[config.mk]
export PLATFORM = ihp-sg13g2
export DESIGN_NAME = led_seq_driver
export DESIGN_NICKNAME = d
export VERILOG_FILES = /design/src/rtl/led_pkg.sv /design/src/rtl/led_tick_div.sv /design/src/rtl/led_seq_driver.sv
export SDC_FILE = /design/constraint.sdc
export NUM_CORES = 1
export LEC_CHECK = 0
export CORE_UTILIZATION = 35
export DETAILED_ROUTE_END_ITERATION = 10
export DONT_BUFFER_PORTS = 1
export SETUP_SLACK_MARGIN = 0.1
export SLEW_MARGIN = 20
export SYNTH_ARGS = -nofsm -noshare
export SYNTH_HDL_FRONTEND = slang
export SYNTH_SLANG_ARGS = --single-unit
[constraint.sdc]
create_clock -name clk -period 1.9 [get_ports clk]
set_clock_uncertainty 0.05 [all_clocks]
set_input_delay 0.475 -clock clk [delete_from_list [all_inputs] [get_ports clk]]
set_output_delay 0.475 -clock clk [all_outputs]
set_load 0.02 [all_outputs]
[src/rtl/led_pkg.sv]
// Shared definitions for the LED sequence driver: mode encoding and the
// default command codes for the enable bus.
package led_pkg;

  typedef enum logic [1:0] {
    MODE_DIRECT = 2'd0,
    MODE_HOLD   = 2'd1,
    MODE_BLINK  = 2'd2,
    MODE_CHASE  = 2'd3
  } mode_t;

  localparam logic [2:0] EN_CODE_DEFAULT  = 3'd4;
  localparam logic [2:0] CLR_CODE_DEFAULT = 3'd0;

endpackage

[src/rtl/led_tick_div.sv]
// Free-running step divider. cnt counts 0..DIV-1 and phase flips each time
// cnt wraps; tick is high during the cycle whose edge performs the wrap.
// A restart forces cnt back to 0 and phase to 1 without producing a tick.
module led_tick_div #(
  parameter int unsigned DIV = 4
) (
  input  logic clk,
  input  logic rst,
  input  logic restart,
  output logic tick,
  output logic phase_nxt
);

  localparam logic [7:0] LAST = 8'(DIV - 1);

  logic [7:0] cnt_q;
  logic [7:0] cnt_nxt;
  logic       phase_q;

  // Next counter/phase values; phase_nxt is exported so the parent can
  // register its LED output from the same next-state the divider adopts.
  always_comb begin
    tick      = (cnt_q == LAST) && !restart;
    cnt_nxt   = cnt_q + 8'd1;
    phase_nxt = phase_q;
    if (restart) begin
      cnt_nxt   = 8'd0;
      phase_nxt = 1'b1;
    end else if (tick) begin
      cnt_nxt   = 8'd0;
      phase_nxt = ~phase_q;
    end
  end

  // Counter and phase registers with synchronous reset to the restart state.
  always_ff @(posedge clk) begin
    if (rst) begin
      cnt_q   <= 8'd0;
      phase_q <= 1'b1;
    end else begin
      cnt_q   <= cnt_nxt;
      phase_q <= phase_nxt;
    end
  end

endmodule

[src/rtl/led_seq_driver.sv]
// LED sequence driver: latches an LED index on an enable strobe and shows it
// directly, held, blinking, or as a chase that walks across all LEDs.
// The LED output is registered from the next-state values so a strobe is
// visible one edge later.
module led_seq_driver
  import led_pkg::*;
#(
  parameter int unsigned SEL_W      = 3,
  parameter logic [2:0]  EN_CODE    = EN_CODE_DEFAULT,
  parameter logic [2:0]  CLR_CODE   = CLR_CODE_DEFAULT,
  parameter int unsigned BLINK_DIV  = 4,
  parameter bit          ACTIVE_LOW = 1'b1
) (
  input  logic                    clk,
  input  logic                    rst,
  input  logic [2:0]              enable,
  input  logic [SEL_W-1:0]        switch,
  input  logic [1:0]              mode,
  output logic [(2**SEL_W)-1:0]   led
);

  localparam int unsigned N_LED = 2 ** SEL_W;
  localparam logic [N_LED-1:0] LED_OFF = ACTIVE_LOW ? {N_LED{1'b1}} : {N_LED{1'b0}};

  logic              en_hit;
  logic              clr_hit;
  logic              tick;
  logic              phase_nxt;
  logic [SEL_W-1:0]  sel_q;
  logic [SEL_W-1:0]  sel_nxt;
  logic [SEL_W-1:0]  pos_q;
  logic [SEL_W-1:0]  pos_nxt;
  logic              valid_q;
  logic              valid_nxt;
  logic [N_LED-1:0]  pattern;
  logic [N_LED-1:0]  led_nxt;

  led_tick_div #(
    .DIV(BLINK_DIV)
  ) u_tick_div (
    .clk      (clk),
    .rst      (rst),
    .restart  (en_hit),
    .tick     (tick),
    .phase_nxt(phase_nxt)
  );

  // Decode commands, compute next selection state and the one-hot pattern
  // that the LED register captures on this edge.
  always_comb begin
    en_hit    = (enable == EN_CODE);
    clr_hit   = !en_hit && (enable == CLR_CODE);
    sel_nxt   = sel_q;
    pos_nxt   = pos_q;
    valid_nxt = valid_q;
    if (en_hit) begin
      sel_nxt   = switch;
      pos_nxt   = switch;
      valid_nxt = 1'b1;
    end else begin
      if (clr_hit) begin
        valid_nxt = 1'b0;
      end
      if (tick) begin
        pos_nxt = pos_q + SEL_W'(1);
      end
    end

    pattern = '0;
    case (mode_t'(mode))
      MODE_DIRECT: if (en_hit)                  pattern[switch]  = 1'b1;
      MODE_HOLD:   if (valid_nxt)               pattern[sel_nxt] = 1'b1;
      MODE_BLINK:  if (valid_nxt && phase_nxt)  pattern[sel_nxt] = 1'b1;
      MODE_CHASE:  if (valid_nxt)               pattern[pos_nxt] = 1'b1;
      default:     pattern = '0;
    endcase

    led_nxt = ACTIVE_LOW ? ~pattern : pattern;
  end

  // Selection state and LED register; reset blanks the LEDs and drops the
  // latched selection so only a fresh strobe relights them.
  always_ff @(posedge clk) begin
    if (rst) begin
      sel_q   <= '0;
      pos_q   <= '0;
      valid_q <= 1'b0;
      led     <= LED_OFF;
    end else begin
      sel_q   <= sel_nxt;
      pos_q   <= pos_nxt;
      valid_q <= valid_nxt;
      led     <= led_nxt;
    end
  end

endmodule
[ihp-sg13g2_excerpts/config.mk]
# Some lines of ihp-sg13g2/config.mk
# The design's config.mk overrides what is set with ?=.
export DONT_USE_CELLS += \
sg13g2_lgcp_1 \
sg13g2_sighold \
sg13g2_slgcp_1 \
sg13g2_dfrbp_2
export IO_PLACER_V ?= Metal2
export IO_PLACER_H ?= Metal3
export MIN_ROUTING_LAYER    ?= Metal2
export MAX_ROUTING_LAYER    ?= Metal5
[ihp-sg13g2_excerpts/tech.lef]
# Some lines of ihp-sg13g2/lef/sg13g2_tech.lef
LAYER Metal2
  TYPE ROUTING ;
  DIRECTION VERTICAL ;
  PITCH 0.48 ;
  WIDTH 0.20 ;
END Metal2
LAYER Metal3
  TYPE ROUTING ;
  DIRECTION HORIZONTAL ;
  PITCH 0.42 ;
  WIDTH 0.20 ;
END Metal3
LAYER Metal4
  TYPE ROUTING ;
  DIRECTION VERTICAL ;
  PITCH 0.48 ;
  WIDTH 0.20 ;
END Metal4
LAYER Metal5
  TYPE ROUTING ;
  DIRECTION HORIZONTAL ;
  PITCH 0.42 ;
  WIDTH 0.20 ;
END Metal5
# Some lines of ihp-sg13g2/lef/sg13g2_stdcell.lef
SITE CoreSite
  CLASS CORE ;
  SIZE 0.48 BY 3.78 ;
END CoreSite
[ihp-sg13g2_excerpts/setRC.tcl]
# Some lines of ihp-sg13g2/setRC.tcl
# kohm/um and pF/um, for estimates until the routed wires are extracted.
set_layer_rc -layer Metal2 -resistance 2.53519E-03 -capacitance 1.69121E-04
set_layer_rc -layer Metal3 -resistance 1.54329E-03 -capacitance 1.82832E-04
set_layer_rc -layer Metal4 -resistance 6.31424E-04 -capacitance 1.66454E-04
set_layer_rc -layer Metal5 -resistance 6.84051E-04 -capacitance 8.57431E-05
set_wire_rc -signal -resistance 2.07259E-03 -capacitance 1.73072E-04
set_wire_rc -clock -resistance 2.48603E-03 -capacitance 1.44812E-04
[ihp-sg13g2_excerpts/cells.lib]
/* Excerpt of the cell library that the flow read, with its values unchanged. Cells: for some kinds
   of gate, the type with the most total area after synthesis of run 1. Some cells of the worst
   setup path after synthesis of run 1 are included. Delay tables are given for some arcs of that
   path. Further tables are examples, with their first few index points only. Other cells,
   attributes and tables are omitted. */
/* ihp-sg13g2/lib/sg13g2_stdcell_typ_1p20V_25C.lib */
library (sg13g2_stdcell_typ_1p20V_25C) {
  delay_model : table_lookup;
  capacitive_load_unit (1,pf);
  leakage_power_unit : "1pW";
  time_unit : "1ns";
  voltage_unit : "1V";
  nom_temperature : 25;
  nom_voltage : 1.2;
  operating_conditions (sg13g2_stdcell_typ_1p20V_25C) {
    process : 1;
    temperature : 25;
    voltage : 1.2;
  }
  power_lut_template (POWER_7x7ds1) {
    variable_1 : input_transition_time;
    variable_2 : total_output_net_capacitance;
  }
  lu_table_template (TIMING_DELAY_7x7ds1) {
    variable_1 : input_net_transition;
    variable_2 : total_output_net_capacitance;
  }
  power_lut_template (passive_POWER_7x1ds1) {
    variable_1 : input_transition_time;
  }
  cell (sg13g2_a21oi_2) {
    area : 14.5152;
    pin (Y) {
      direction : "output";
      function : "!((A1*A2)+B1)";
      max_capacitance : 0.6;
      timing () {
        related_pin : "A1";
        timing_sense : negative_unate;
        timing_type : combinational;
        cell_fall (TIMING_DELAY_7x7ds1) {
          index_1 ("0.0186, 0.0966, 0.174, 0.3294, 0.6408, 1.263, 2.5074");
          index_2 ("0.001, 0.0468, 0.078, 0.1296, 0.216, 0.36, 0.6");
          values ( \
            "0.0360945, 0.133629, 0.197825, 0.303535, 0.480483, 0.774502, 1.26474", \
            "0.0637239, 0.17566, 0.240317, 0.346135, 0.522742, 0.817585, 1.30751", \
            "0.0806653, 0.212489, 0.280869, 0.38807, 0.564745, 0.85905, 1.34941", \
            "0.103948, 0.270867, 0.350547, 0.467041, 0.647822, 0.942339, 1.43191", \
            "0.136403, 0.357858, 0.45845, 0.598073, 0.801582, 1.10925, 1.60085", \
            "0.179835, 0.48178, 0.614215, 0.795996, 1.04603, 1.40259, 1.93011", \
            "0.237309, 0.647697, 0.831107, 1.07427, 1.40553, 1.85557, 2.48591" \
          );
        }
      }
    }
    pin (A1) {
      direction : "input";
      capacitance : 0.00581304;
    }
    pin (A2) {
      direction : "input";
      capacitance : 0.00608028;
    }
    pin (B1) {
      direction : "input";
      capacitance : 0.00564011;
    }
  }
  cell (sg13g2_a221oi_1) {
    area : 14.5152;
    cell_leakage_power : 157.856;
    pin (Y) {
      direction : "output";
      function : "!((A1*A2)+(B1*B2)+C1)";
      max_capacitance : 0.3;
      internal_power () {
        related_pin : "C1";
        rise_power (POWER_7x7ds1) {
          index_1 ("0.0186, 0.0966, 0.174");
          index_2 ("0.001, 0.0234, 0.039");
          values ( \
            "0.00379407, 0.00411218, 0.00411324", \
            "0.0036482, 0.00386888, 0.00390409", \
            "0.00378523, 0.00387392, 0.00384351" \
          );
        }
      }
    }
    pin (A1) {
      direction : "input";
      capacitance : 0.00296655;
    }
    pin (A2) {
      direction : "input";
      capacitance : 0.00300247;
    }
    pin (B1) {
      direction : "input";
      capacitance : 0.00292453;
    }
    pin (B2) {
      direction : "input";
      capacitance : 0.00302059;
    }
    pin (C1) {
      direction : "input";
      capacitance : 0.0028559;
    }
  }
  cell (sg13g2_dfrbpq_1) {
    area : 48.9888;
    cell_leakage_power : 510.516;
    pin (Q) {
      direction : "output";
      function : "IQ";
      max_capacitance : 0.3;
    }
    pin (CLK) {
      direction : "input";
      capacitance : 0.00276968;
      internal_power () {
        rise_power (passive_POWER_7x1ds1) {
          index_1 ("0.0186, 0.0966");
          values ( \
            "0.0110468, 0.0106605" \
          );
        }
      }
    }
    pin (D) {
      direction : "input";
      capacitance : 0.00141962;
    }
    pin (RESET_B) {
      direction : "input";
      capacitance : 0.00508666;
    }
    ff (IQ,IQN) {
      clear : "RESET_B'";
      clocked_on : "CLK";
      next_state : "D";
    }
  }
  cell (sg13g2_inv_2) {
    area : 7.2576;
    pin (Y) {
      direction : "output";
      function : "!(A)";
      max_capacitance : 0.6;
      timing () {
        related_pin : "A";
        timing_sense : negative_unate;
        timing_type : combinational;
        cell_rise (TIMING_DELAY_7x7ds1) {
          index_1 ("0.0186, 0.0966, 0.174, 0.3294, 0.6408, 1.263, 2.5074");
          index_2 ("0.001, 0.0468, 0.078, 0.1296, 0.216, 0.36, 0.6");
          values ( \
            "0.0178818, 0.0843021, 0.127549, 0.198992, 0.318416, 0.517816, 0.849262", \
            "0.0336635, 0.126716, 0.171697, 0.243441, 0.362913, 0.562381, 0.893961", \
            "0.0413265, 0.160105, 0.210484, 0.285225, 0.40538, 0.604393, 0.936297", \
            "0.0504743, 0.212087, 0.275556, 0.362528, 0.490817, 0.692684, 1.02415", \
            "0.0607632, 0.287058, 0.372857, 0.486796, 0.641531, 0.862875, 1.20346", \
            "0.0707555, 0.383972, 0.507, 0.661913, 0.86813, 1.14253, 1.5285", \
            "0.0768273, 0.504002, 0.678295, 0.903117, 1.18919, 1.56176, 2.05379" \
          );
        }
      }
    }
    pin (A) {
      direction : "input";
      capacitance : 0.00567488;
    }
  }
  cell (sg13g2_nand2_1) {
    area : 7.2576;
    cell_leakage_power : 81.2456;
    pin (Y) {
      direction : "output";
      function : "!(A*B)";
      max_capacitance : 0.3;
    }
    pin (A) {
      direction : "input";
      capacitance : 0.00288593;
    }
    pin (B) {
      direction : "input";
      capacitance : 0.00297812;
    }
  }
  cell (sg13g2_nand2_2) {
    area : 10.8864;
    pin (Y) {
      direction : "output";
      function : "!(A*B)";
      max_capacitance : 0.6;
      timing () {
        related_pin : "B";
        timing_sense : negative_unate;
        timing_type : combinational;
        cell_fall (TIMING_DELAY_7x7ds1) {
          index_1 ("0.0186, 0.0966, 0.174, 0.3294, 0.6408, 1.263, 2.5074");
          index_2 ("0.001, 0.0468, 0.078, 0.1296, 0.216, 0.36, 0.6");
          values ( \
            "0.0335398, 0.133185, 0.199677, 0.309473, 0.493418, 0.799786, 1.31017", \
            "0.0573555, 0.170153, 0.237361, 0.347459, 0.53152, 0.838136, 1.34871", \
            "0.0707263, 0.201703, 0.271956, 0.383336, 0.567648, 0.874229, 1.38559", \
            "0.0874377, 0.253501, 0.332187, 0.450887, 0.638709, 0.946017, 1.45676", \
            "0.109149, 0.33448, 0.431088, 0.567201, 0.771483, 1.08904, 1.60204", \
            "0.141235, 0.454795, 0.580609, 0.752435, 0.993675, 1.34648, 1.8855", \
            "0.190172, 0.620193, 0.797667, 1.02807, 1.33693, 1.76615, 2.37824" \
          );
        }
      }
    }
    pin (A) {
      direction : "input";
      capacitance : 0.00559162;
    }
    pin (B) {
      direction : "input";
      capacitance : 0.00571313;
    }
  }
}
The excerpt's cells in the synthesized netlist of run 1

Cells by type:

| cell                          | number | area of all instances (sq um) |
|---|---|---|
| dfrbpq_1                      | 24     | 1175.7 |
| a221oi_1                      | 9      | 130.6 |
| nand2_1                       | 16     | 116.1 |
| a21oi_2                       | 1      | 14.5 |
| nand2_2                       | 1      | 10.9 |
| inv_2                         | 1      | 7.3 |
| types not in the excerpt (24) | 92     | 943.5 |
| all cells                     | 144    | 2398.6 |

Worst setup path after synthesis of run 1, arc by arc

Ideal clock, no wire load.

Path type: input-to-reg
Arrival at the input port: 0.4750 ns

Arcs:

| cell     | timing arc | edges      | slew at the input (ns) | load capacitance (pF) | arc delay (ns) |
|---|---|---|---|---|---|
| nor2_2   | A->Y       | fall->rise | 0.0000                 | 0.0137                | 0.0708 |
| nand2_2  | B->Y       | rise->fall | 0.0721                 | 0.0178                | 0.0898 |
| a21o_1   | A1->X      | fall->fall | 0.0683                 | 0.0117                | 0.1416 |
| inv_2    | A->Y       | fall->rise | 0.0532                 | 0.0152                | 0.0492 |
| a21oi_2  | A1->Y      | rise->fall | 0.0439                 | 0.0059                | 0.0560 |
| a221oi_1 | A2->Y      | fall->rise | 0.0448                 | 0.0119                | 0.2264 |
| a21o_1   | A1->X      | rise->rise | 0.2169                 | 0.0030                | 0.1587 |
| a21oi_1  | B1->Y      | rise->fall | 0.0336                 | 0.0014                | 0.0275 |

Arrival time: 1.2950 ns
Required time: 1.7252 ns
Path slack: 0.4303 ns

==> results.md, run 1 <==
- RSZ-0062 raised after global routing: false
- Final setup TNS: 0 ps
- Flop2flop setup slack: 360 ps
- Run status: finished clean
- Worst-skew pair later-pin latency: 190 ps
- Overall power: 0.942 mW
- Core Area: 0.00652 mm2
- Avg Cell Area, Syn: 16.7 um2
- Full die area: 0.0139 mm2
- Most common cell in the synthesized netlist: dfrbpq_1
- Reg2Reg Depth: 6
- Setup WS post-layout: 363 ps
- Area growth, synth to finish: 9.68%
- Global-route usage over all layers: 4.19%
- Cells after Synth: 144
- Post-CTS Setup Inserts: 0
- Post-CTS Resized: 0
- Clock-pin slew on the worst setup and hold paths: 40 ps
- Vias per inst: 6.20
- Largest net degree at the start of global routing: 10
- Worst EP arrival: 1560 ps
- DR iter-0 viols: 19
- Fraction of layout instances using a drive strength above 1: 6.40%
- Final core occ: 40.4%
- CP max FO: 5
- Worst Hold End: u_tick_div.cnt_q[0]$_SDFF_PP0_
- Synth top area share: 49.0%
- Min cycle time layout: 1540 ps
- Row count: 21
- PwrDens: 358 mW/mm2
- Post-route ant nets: 0
- Synthesized area: 0.00240 mm2
- Synth Warn #: 1
- Boundary Pins: 18
- Max transition margin: 87.4%
- Fin. Hold Viols: 0
- Antenna violations before repair: 0
- DR pass1 iterations: 4
- Die X: 118 um
- Peak VDD IR: 1.44 mV
- Top post-synthesis cells by count: 24 x dfrbpq_1, 16 x nand2_1, 16 x nor2_1
- Root Buffer: buf_4
- Dominant cells by area after synthesis: dfrbpq_1 49%, a221oi_1 5.4%, nand2_1 4.8%
- Clk sinks: 24
- Nets: 184
- Antenna diode count: 0
- DRC Markers: 0
- Initial core utilization: 36.8%
- Routed WL per cell: 22.3 um
- Total grt overflow: 0
- CTS hold repair buffers: 0
- Post-Route WL: 3830 um
- Hold Path Stages: 1
- H-tree Lvls: 2
- Post-DP HPWL: 3110 um
- Hold path start: u_tick_div.cnt_q[0]$_SDFF_PP0_
- Finish-stage setup viols: 0
- Worst Hold Class: flop to flop
- Tap cells: 0
- Fin crit share: 80.9%
- Endpoint type of the worst setup path: flop
- Port bufs: 0
- Max-cap violations: 0
- Max-fanout violation count: 0
- Via count: 1066
- Largest area contributor in the netlist: dfrbpq_1
- Hold Slack: 233 ps
- RePlAce Congestion: 0.482
- TritonCTS buffer count: 5
- CTS tree: built
- Slew of the pin with the lowest slew margin: 316 ps
- Required time of the critical path: 1920 ps
- Most common flop cell mapped by yosys: dfrbpq_1
- Achievable Freq: 651 MHz
- Yosys reg bits: 24
- Leak Pwr: 251 nW
- First-pass GRT wire length: 6390 um
- Clock Tree Buf Depth: 2
- Vias in the first global route: 1058
- Sequential share of the synthesized area: 49.0%
- Library cells used by synthesis: 30
- Reg2reg end: led[0]$_SDFF_PP1_
- Reg-to-Reg Start: u_tick_div.cnt_q[4]$_SDFF_PP0_
- Die Height: 118 um
- WS Path Type: flop to flop
- Worst Setup Start Kind: flop
- Worst slack at placement: 204 ps
- Max-slew violations: 0
-- stage by stage --
stage                     cells  instance area, um2
after global placement      167                2560
after global routing        172                2630
after CTS                   172                2630
final                       172                2630
after floorplan             167                2570
after detailed placement    167                2560
-- layout make-up --
type                       count  area [um2]
timing repair buffer           3        21.8
clock buffer                   5        72.6
multi-input combinational    111        1160
sequential                    24        1180
tie                           24         174
fill                         409        3880
inverter                       5        29.0
-- worst max path at each step --
stage	from	endpoint	slack [ps]	depth (start not counted)
floorplan	enable[0]	led[0]$_SDFF_PP1_	430	8
global placement	enable[0]	led[0]$_SDFF_PP1_	300	8
detailed placement	enable[0]	led[0]$_SDFF_PP1_	200	8
CTS	u_tick_div.cnt_q[4]$_SDFF_PP0_	led[0]$_SDFF_PP1_	370	6
global route	u_tick_div.cnt_q[4]$_SDFF_PP0_	led[0]$_SDFF_PP1_	290	6
finish	u_tick_div.cnt_q[4]$_SDFF_PP0_	led[0]$_SDFF_PP1_	360	6
-- power by group --
part           switching, mW  total [mW]  internal (mW)
Clock                  0.106       0.203         0.0971
Sequential           0.00723       0.680          0.672
Combinational         0.0363      0.0592         0.0229
-- sequential cells by signal, indices dropped and copies added, names as in the netlist --
signal	count
sel_q	3
valid_q	1
pos_q	3
u_tick_div.cnt_q	8
u_tick_div.phase_q	1
led	8
-- cells by family (layout without fill, tap and decap cells) --
logic type / Yosys count / in the layout / share of synthesized area (%)
DFF: 24 / 24 / 49.0
other: 1 / 24 / 0.303
buffers and inverters: 8 / 13 / 2.42
and+or+nand+nor: 71 / 71 / 26.6
AOI/OAI and AO/OA: 25 / 25 / 12.0
muxes: 4 / 4 / 3.03
xor gates and xnor gates: 11 / 11 / 6.66
-- layer usage --
metal | global-route usage, % | part of all wire (%) | up-vias | routed length (um)
Metal4 | 0.206 | 4.7 | 0 | 180
Metal2 | 9.85 | 48 | 464 | 1860
Metal5 | 0 | 0 | - | 0
Metal3 | 7.07 | 47 | 41 | 1790
Metal1 | - | - | 561 | -
-- critical path, stage by stage (launching register included) --
cell and delay (ps):
dfrbpq_1 230, nor4_2 210, and3_2 220, mux2_1 190
a221oi_1 300, a21o_1 180, a21oi_1 30
-- layout by cell type, fill, tap and decap left out, drive strengths merged --
cell type / n
dfrbpq: 24
tiehi: 24
nand2: 17
nor2: 17
o21ai: 9
a221oi: 9
nor3: 9
buf: 8
and2: 7
xnor2: 7
a21oi: 5
inv: 5
xor2: 4
nand3b: 4
mux2: 4
nand4: 3
nor2b: 3
nor4: 3
and3: 3
a21o: 2
nand2b: 2
nand3: 2
or2: 1
Power figures use the tool's default switching activity.
==> run 2: changes to the inputs <==
- clock period: 1.9 -> 1.35 ns (I/O delays scaled with it)
==> results.md, run 2 (synthesized netlist as in run 1, its figures left out) <==
- Clock Tree Buf Depth: 2 (unchanged)
- Global-route usage over all layers: 4.31% (was 4.19%)
- CTS tree: built (unchanged)
- Most frequent cells in the layout: 24 x tiehi, 23 x dfrbpq_1, 22 x buf_1, 16 x nand2_1, 15 x nor2_1 (was 24 x dfrbpq_1, 24 x tiehi, 16 x nand2_1, 16 x nor2_1)
- Fin. Hold Viols: 0 (unchanged)
- TritonCTS buffer count: 5 (unchanged)
- Setup WS post-layout: -30.9 ps (was 363 ps)
- Vias in the first global route: 1164 (was 1058)
- Post-route ant nets: 0 (unchanged)
- Via count: 1161 (was 1066)
- Finish-stage setup viols: 7 (was 0)
- Largest regs: led x8, u_tick_div.cnt_q x8 (unchanged)
- Clock-pin slew on the worst setup and hold paths: 50 ps (was 40 ps)
- Vias per inst: 5.92 (was 6.20)
- WS Path Type: flop to flop (unchanged)
- Required time of the critical path: 1360 ps (was 1920 ps)
- PwrDens: 473 mW/mm2 (was 358 mW/mm2)
- Largest net degree at the start of global routing: 10 (unchanged)
- Worst EP arrival: 1390 ps (was 1560 ps)
- Tap cells: 0 (unchanged)
- Boundary Pins: 18 (unchanged)
- Fin crit share: 102% (was 80.9%)
- Max-cap violations: 0 (unchanged)
- Row count: 21 (unchanged)
- Run status: finished with violations (was finished clean)
- Area growth, synth to finish: 18.1% (was 9.68%)
- CP max FO: 3 (was 5)
- Leak Pwr: 235 nW (was 251 nW)
- Routed WL per cell: 20.6 um (was 22.3 um)
- Endpoint type of the worst setup path: flop (unchanged)
- RePlAce Congestion: 0.470 (was 0.482)
- Max-slew violations: 0 (unchanged)
- Grt Metal4 use: 0.0343% (was 0.206%)
- Peak VDD IR: 2.19 mV (was 1.44 mV)
- Slew of the pin with the lowest slew margin: 190 ps (was 316 ps)
- Fraction of layout instances using a drive strength above 1: 10.7% (was 6.40%)
- Clk sinks: 24 (unchanged)
- Max-fanout violation count: 0 (unchanged)
- Fill count: 425 (was 409)
- Placed inst area: 0.00268 mm2 (was 0.00256 mm2)
- CTS hold repair buffers: 0 (unchanged)
- Worst-skew pair later-pin latency: 190 ps (about the same)
- DRC Markers: 0 (unchanged)
- Failing checks: setup timing
- Core Area: 0.00652 mm2 (unchanged)
- RSZ-0062 raised after global routing: true (was false)
- Nets: 208 (was 184)
- Port bufs: 0 (unchanged)
- Final setup TNS: -143 ps (was 0 ps)
- Full die area: 0.0139 mm2 (unchanged)
- First-pass GRT wire length: 6620 um (was 6390 um)
- GRT Metal2 Usage: 10.9% (was 9.85%)
- Max transition margin: 92.4% (was 87.4%)
- Root Buffer: buf_4 (unchanged)
- Achievable Freq: 724 MHz (was 651 MHz)
- Antenna diode count: 0 (unchanged)
- Commonest non-fill, non-tap cell in the layout: tiehi
- DR pass1 iterations: 4 (unchanged)
- Die Height: 118 um (unchanged)
- Worst Setup Start Kind: flop (unchanged)
- Initial core utilization: 36.8% (unchanged)
- DR iter-0 viols: 44 (was 19)
- Antenna violations before repair: 0 (unchanged)
- Post-DP HPWL: 3240 um (was 3110 um)
- Most used routing layer: Metal2 (unchanged)
- H-tree Lvls: 2 (unchanged)
- Worst Hold Class: input port to flop (was flop to flop)
- Die X: 118 um (unchanged)
- Finished Cell Area: 0.00283 mm2 (was 0.00263 mm2)
- Min cycle time layout: 1380 ps (was 1540 ps)
- Post-Route WL: 4040 um (was 3830 um)
- Total grt overflow: 0 (unchanged)
- GR Layer Usage Metal3: 6.84% (was 7.07%)
[run 2: area by class of cell]
type | count | area [um2] | area share, %
sequential | 24 | 1180 | 41.6
multi-input combinational | 111 | 1170 | 41.4
timing repair buffer | 27 | 205 | 7.24
tie | 24 | 174 | 6.15
clock buffer | 5 | 72.6 | 2.56
inverter | 5 | 29.0 | 1.02
[run 2: critical path, cell delays in order (launching register included)]
cell	delay, ps
dfrbpq_1	190
nor4_2	200
and3_2	200
mux2_1	180
a221oi_1	210
buf_2	140
a221oi_1	80
[run 2: metrics by stage]
step	hold WS [ps]	setup WS, ps	total power, mW	std cells	util [%]
floorplan	203	32.4	1.04	167	-
global placement	221	-21.6	1.06	183	41.1
detailed placement	221	-57.2	1.06	183	41.1
CTS	137	16.0	1.35	193	42.9
global route	128	-146	1.40	196	43.5
finish	142	-30.9	1.34	196	43.5
[run 2: final timing paths]
kind                             startpoint                              to  slack (ps)  cells after the start
min                                     rst             sel_q[1]$_SDFF_PP0_         140                      1
max reg2reg  u_tick_div.cnt_q[3]$_SDFF_PP0_               led[2]$_SDFF_PP1_         -30                      6
min reg2reg  u_tick_div.cnt_q[0]$_SDFF_PP0_  u_tick_div.cnt_q[0]$_SDFF_PP0_         230                      1
max          u_tick_div.cnt_q[3]$_SDFF_PP0_               led[2]$_SDFF_PP1_         -30                      6
[run 2: power breakdown]
part / switching [mW] / internal, mW / total, mW
Sequential: 0.00961 / 0.947 / 0.956
Combinational: 0.0562 / 0.0423 / 0.0985
Clock: 0.147 / 0.137 / 0.284
[run 2: what timing repair did]
action / in CTS / in global routing
setup buffers: 5 / 3
gates resized for setup: 2 / 5
pin swaps: 6 / 7
endpoints found under the setup margin: 8 / 11
hold endpoints to repair: 0 / 0
cloned: 0 / 0
[run 2: routing by layer]
layer	up-vias	wire (um)
Metal5	-	0
Metal2	522	2090
Metal3	32	1770
Metal4	0	183
Metal1	607	-
==> run 3: changes to the inputs <==
==> constraint.sdc (replaced) <==
create_clock -name clk -period 1.35 [get_ports clk]
set_clock_uncertainty 0.05 [all_clocks]
set_input_delay 0.27 -clock clk [delete_from_list [all_inputs] [get_ports clk]]
set_output_delay 0.27 -clock clk [all_outputs]
set_load 0.02 [all_outputs]
==> results.md, run 3 (synthesized netlist as in run 1, its figures left out) <==
- Fin. Hold Viols: 0 (unchanged)
- Fin crit share: 99.8% (was 102%)
- Final setup TNS: 0 ps (was -143 ps)
- Clock-pin slew on the worst setup and hold paths: 50 ps (about the same)
- Peak VDD IR: 3.68 mV (was 2.19 mV)
- Die X: 118 um (unchanged)
- TritonCTS buffer count: 5 (unchanged)
- Row count: 21 (unchanged)
- Net Sw Power: 0.217 mW (was 0.213 mW)
- RSZ-0062 raised after global routing: true (unchanged)
- PwrDens: 485 mW/mm2 (was 473 mW/mm2)
- RePlAce Congestion: 0.483 (was 0.470)
- Overall power: 1.37 mW (was 1.34 mW)
- DR pass1 iterations: 4 (unchanged)
- CP Cell Sequence: nor4_2, and3_2, mux2_1, a221oi_1, buf_2, a221oi_1 (unchanged)
- Final core occ: 43.2% (was 43.5%)
- CTS hold repair buffers: 0 (unchanged)
- Routed WL per cell: 20.9 um (was 20.6 um)
- Max-cap violations: 0 (unchanged)
- Max-fanout violation count: 0 (unchanged)
- Run status: finished clean (was finished with violations)
- Worst EP arrival: 1350 ps (was 1390 ps)
- Fraction of layout instances using a drive strength above 1: 12.5% (was 10.7%)
- Achievable Freq: 742 MHz (was 724 MHz)
- Area growth, synth to finish: 17.3% (was 18.1%)
- Sequential share of power: 70.0% (was 71.4%)
- Internal: 1.15 mW (was 1.13 mW)
- H-tree Lvls: 2 (unchanged)
- Worst path top cell family by delay: simple AND/OR/NAND/NOR gates (unchanged)
- Vias per inst: 5.74 (was 5.92)
- Total grt overflow: 0 (unchanged)
- Required time of the critical path: 1360 ps (about the same)
- Comb power frac: 7.0% (was 7.4%)
- Worst Setup Start Kind: flop (unchanged)
- Worst-skew pair later-pin latency: 200 ps (was 190 ps)
- Post-DP HPWL: 3330 um (was 3240 um)
- Clock Tree Buf Depth: 2 (unchanged)
- DR iter-0 viols: 40 (was 44)
- Max-slew violations: 0 (unchanged)
- Multi-input gate area: 0.00118 mm2 (was 0.00117 mm2)
- Antenna diode count: 0 (unchanged)
- Largest net degree at the start of global routing: 10 (unchanged)
- CTS tree: built (unchanged)
- CP max-delay cell: a221oi_1 (unchanged)
- Clk sinks: 24 (unchanged)
- Leak Pwr: 237 nW (was 235 nW)
- Tap cells: 0 (unchanged)
- Die Height: 118 um (unchanged)
- Via count: 1102 (was 1161)
- Vias in the first global route: 1109 (was 1164)
- Port bufs: 0 (unchanged)
- Boundary Pins: 18 (unchanged)
- Min cycle time layout: 1350 ps (was 1380 ps)
- Post-Route WL: 4000 um (was 4040 um)
- Commonest non-fill, non-tap cell in the layout: tiehi (unchanged)
- Endpoint type of the worst setup path: flop (unchanged)
- Full die area: 0.0139 mm2 (unchanged)
- Largest regs: led x8, u_tick_div.cnt_q x8 (unchanged)
- Antenna violations before repair: 0 (unchanged)
- Global-route usage over all layers: 4.18% (was 4.31%)
- Slew of the pin with the lowest slew margin: 216 ps (was 190 ps)
- Finished Cell Area: 0.00281 mm2 (was 0.00283 mm2)
- Post-Layout Cell Count: 192 (was 196)
- Max transition margin: 91.4% (was 92.4%)
- Crit path buf inv count: 1 (unchanged)
- Register Area: 0.00118 mm2 (about the same)
- DRC Markers: 0 (unchanged)
- CP max FO: 4 (was 3)
- First-pass GRT wire length: 6390 um (was 6620 um)
- Initial core utilization: 36.8% (unchanged)
- Crit-path most repeated cell: a221oi_1 (unchanged)
- Nets: 201 (was 208)
- Sw frac: 15.9% (about the same)
- Clock power frac: 22.9% (was 21.2%)
- Max incr delay on CP: 220 ps (was 210 ps)
- Worst Hold Class: input port to flop (unchanged)
- WS Path Type: flop to flop (unchanged)
- Fill count: 418 (was 425)
- Most frequent cells in the layout: 24 x tiehi, 21 x dfrbpq_1, 18 x buf_1, 16 x nand2_1, 15 x nor2_1 (was 24 x tiehi, 23 x dfrbpq_1, 22 x buf_1, 16 x nand2_1, 15 x nor2_1)
- Post-route ant nets: 0 (unchanged)
- Core Area: 0.00652 mm2 (unchanged)
- Placed inst area: 0.00265 mm2 (was 0.00268 mm2)
- Root Buffer: buf_4 (unchanged)
- Dpl cells: 179 (was 183)
- Finish-stage setup viols: 0 (was 7)
run 3: cell count changes in the layout (fill, tap and decap cells not counted), sizes merged:
cell,change
buf,-4
run 3: routing by layer:
metal | track usage (%) | vias to the layer above | wire length [um]
Metal1 | - | 596 | -
Metal2 | 9.95 | 479 | 2010
Metal3 | 7.10 | 27 | 1880
Metal4 | 0 | 0 | 116
Metal5 | 0 | - | 0
run 3: repair_timing:
item | in CTS | in global routing
resized for setup | 1 | 8
setup buffers | 5 | 0
pin swaps | 6 | 12
setup endpoints to repair | 9 | 12
run 3: worst paths after layout:
check	startpoint	to	slack [ps]	cells past startpoint
hold / removal	rst	pos_q[0]$_SDFF_PP0_	70	1
setup / recovery	u_tick_div.cnt_q[4]$_SDFF_PP0_	led[4]$_SDFF_PP1_	3	6
hold reg to reg	u_tick_div.cnt_q[0]$_SDFF_PP0_	u_tick_div.cnt_q[0]$_SDFF_PP0_	240	1
setup reg to reg	u_tick_div.cnt_q[4]$_SDFF_PP0_	led[4]$_SDFF_PP1_	3	6
run 3: per-stage QoR:
| stage | setup slack (ps) | hold WS, ps |
|---|---|---|
| after global placement | -28.6 | 216 |
| final | 2.64 | 72.0 |
| after CTS | 2.67 | 67.1 |
| after floorplan | 56.4 | 203 |
| after detailed placement | -50.6 | 226 |
| after global routing | -98.0 | 59.5 |
run 3: layout make-up:
type,count,area share (%)
flip-flops and latches,24,42.0
repair buffers,20,5.48
multi-input cells,111,42.0
inverters,5,1.03
clock buffers,8,3.35
tie cells,24,6.19
run 3: power by group through the flow:
stage | logic (mW) | clock network, mW | registers (mW)
6_report | 0.0962 | 0.313 | 0.956
5_1_grt | 0.108 | 0.351 | 0.957
4_1_cts | 0.0912 | 0.327 | 0.956
3_5_place_dp | 0.0879 | 0 | 0.968
3_3_place_gp | 0.0859 | 0 | 0.968
2_1_floorplan | 0.0704 | 0 | 0.966
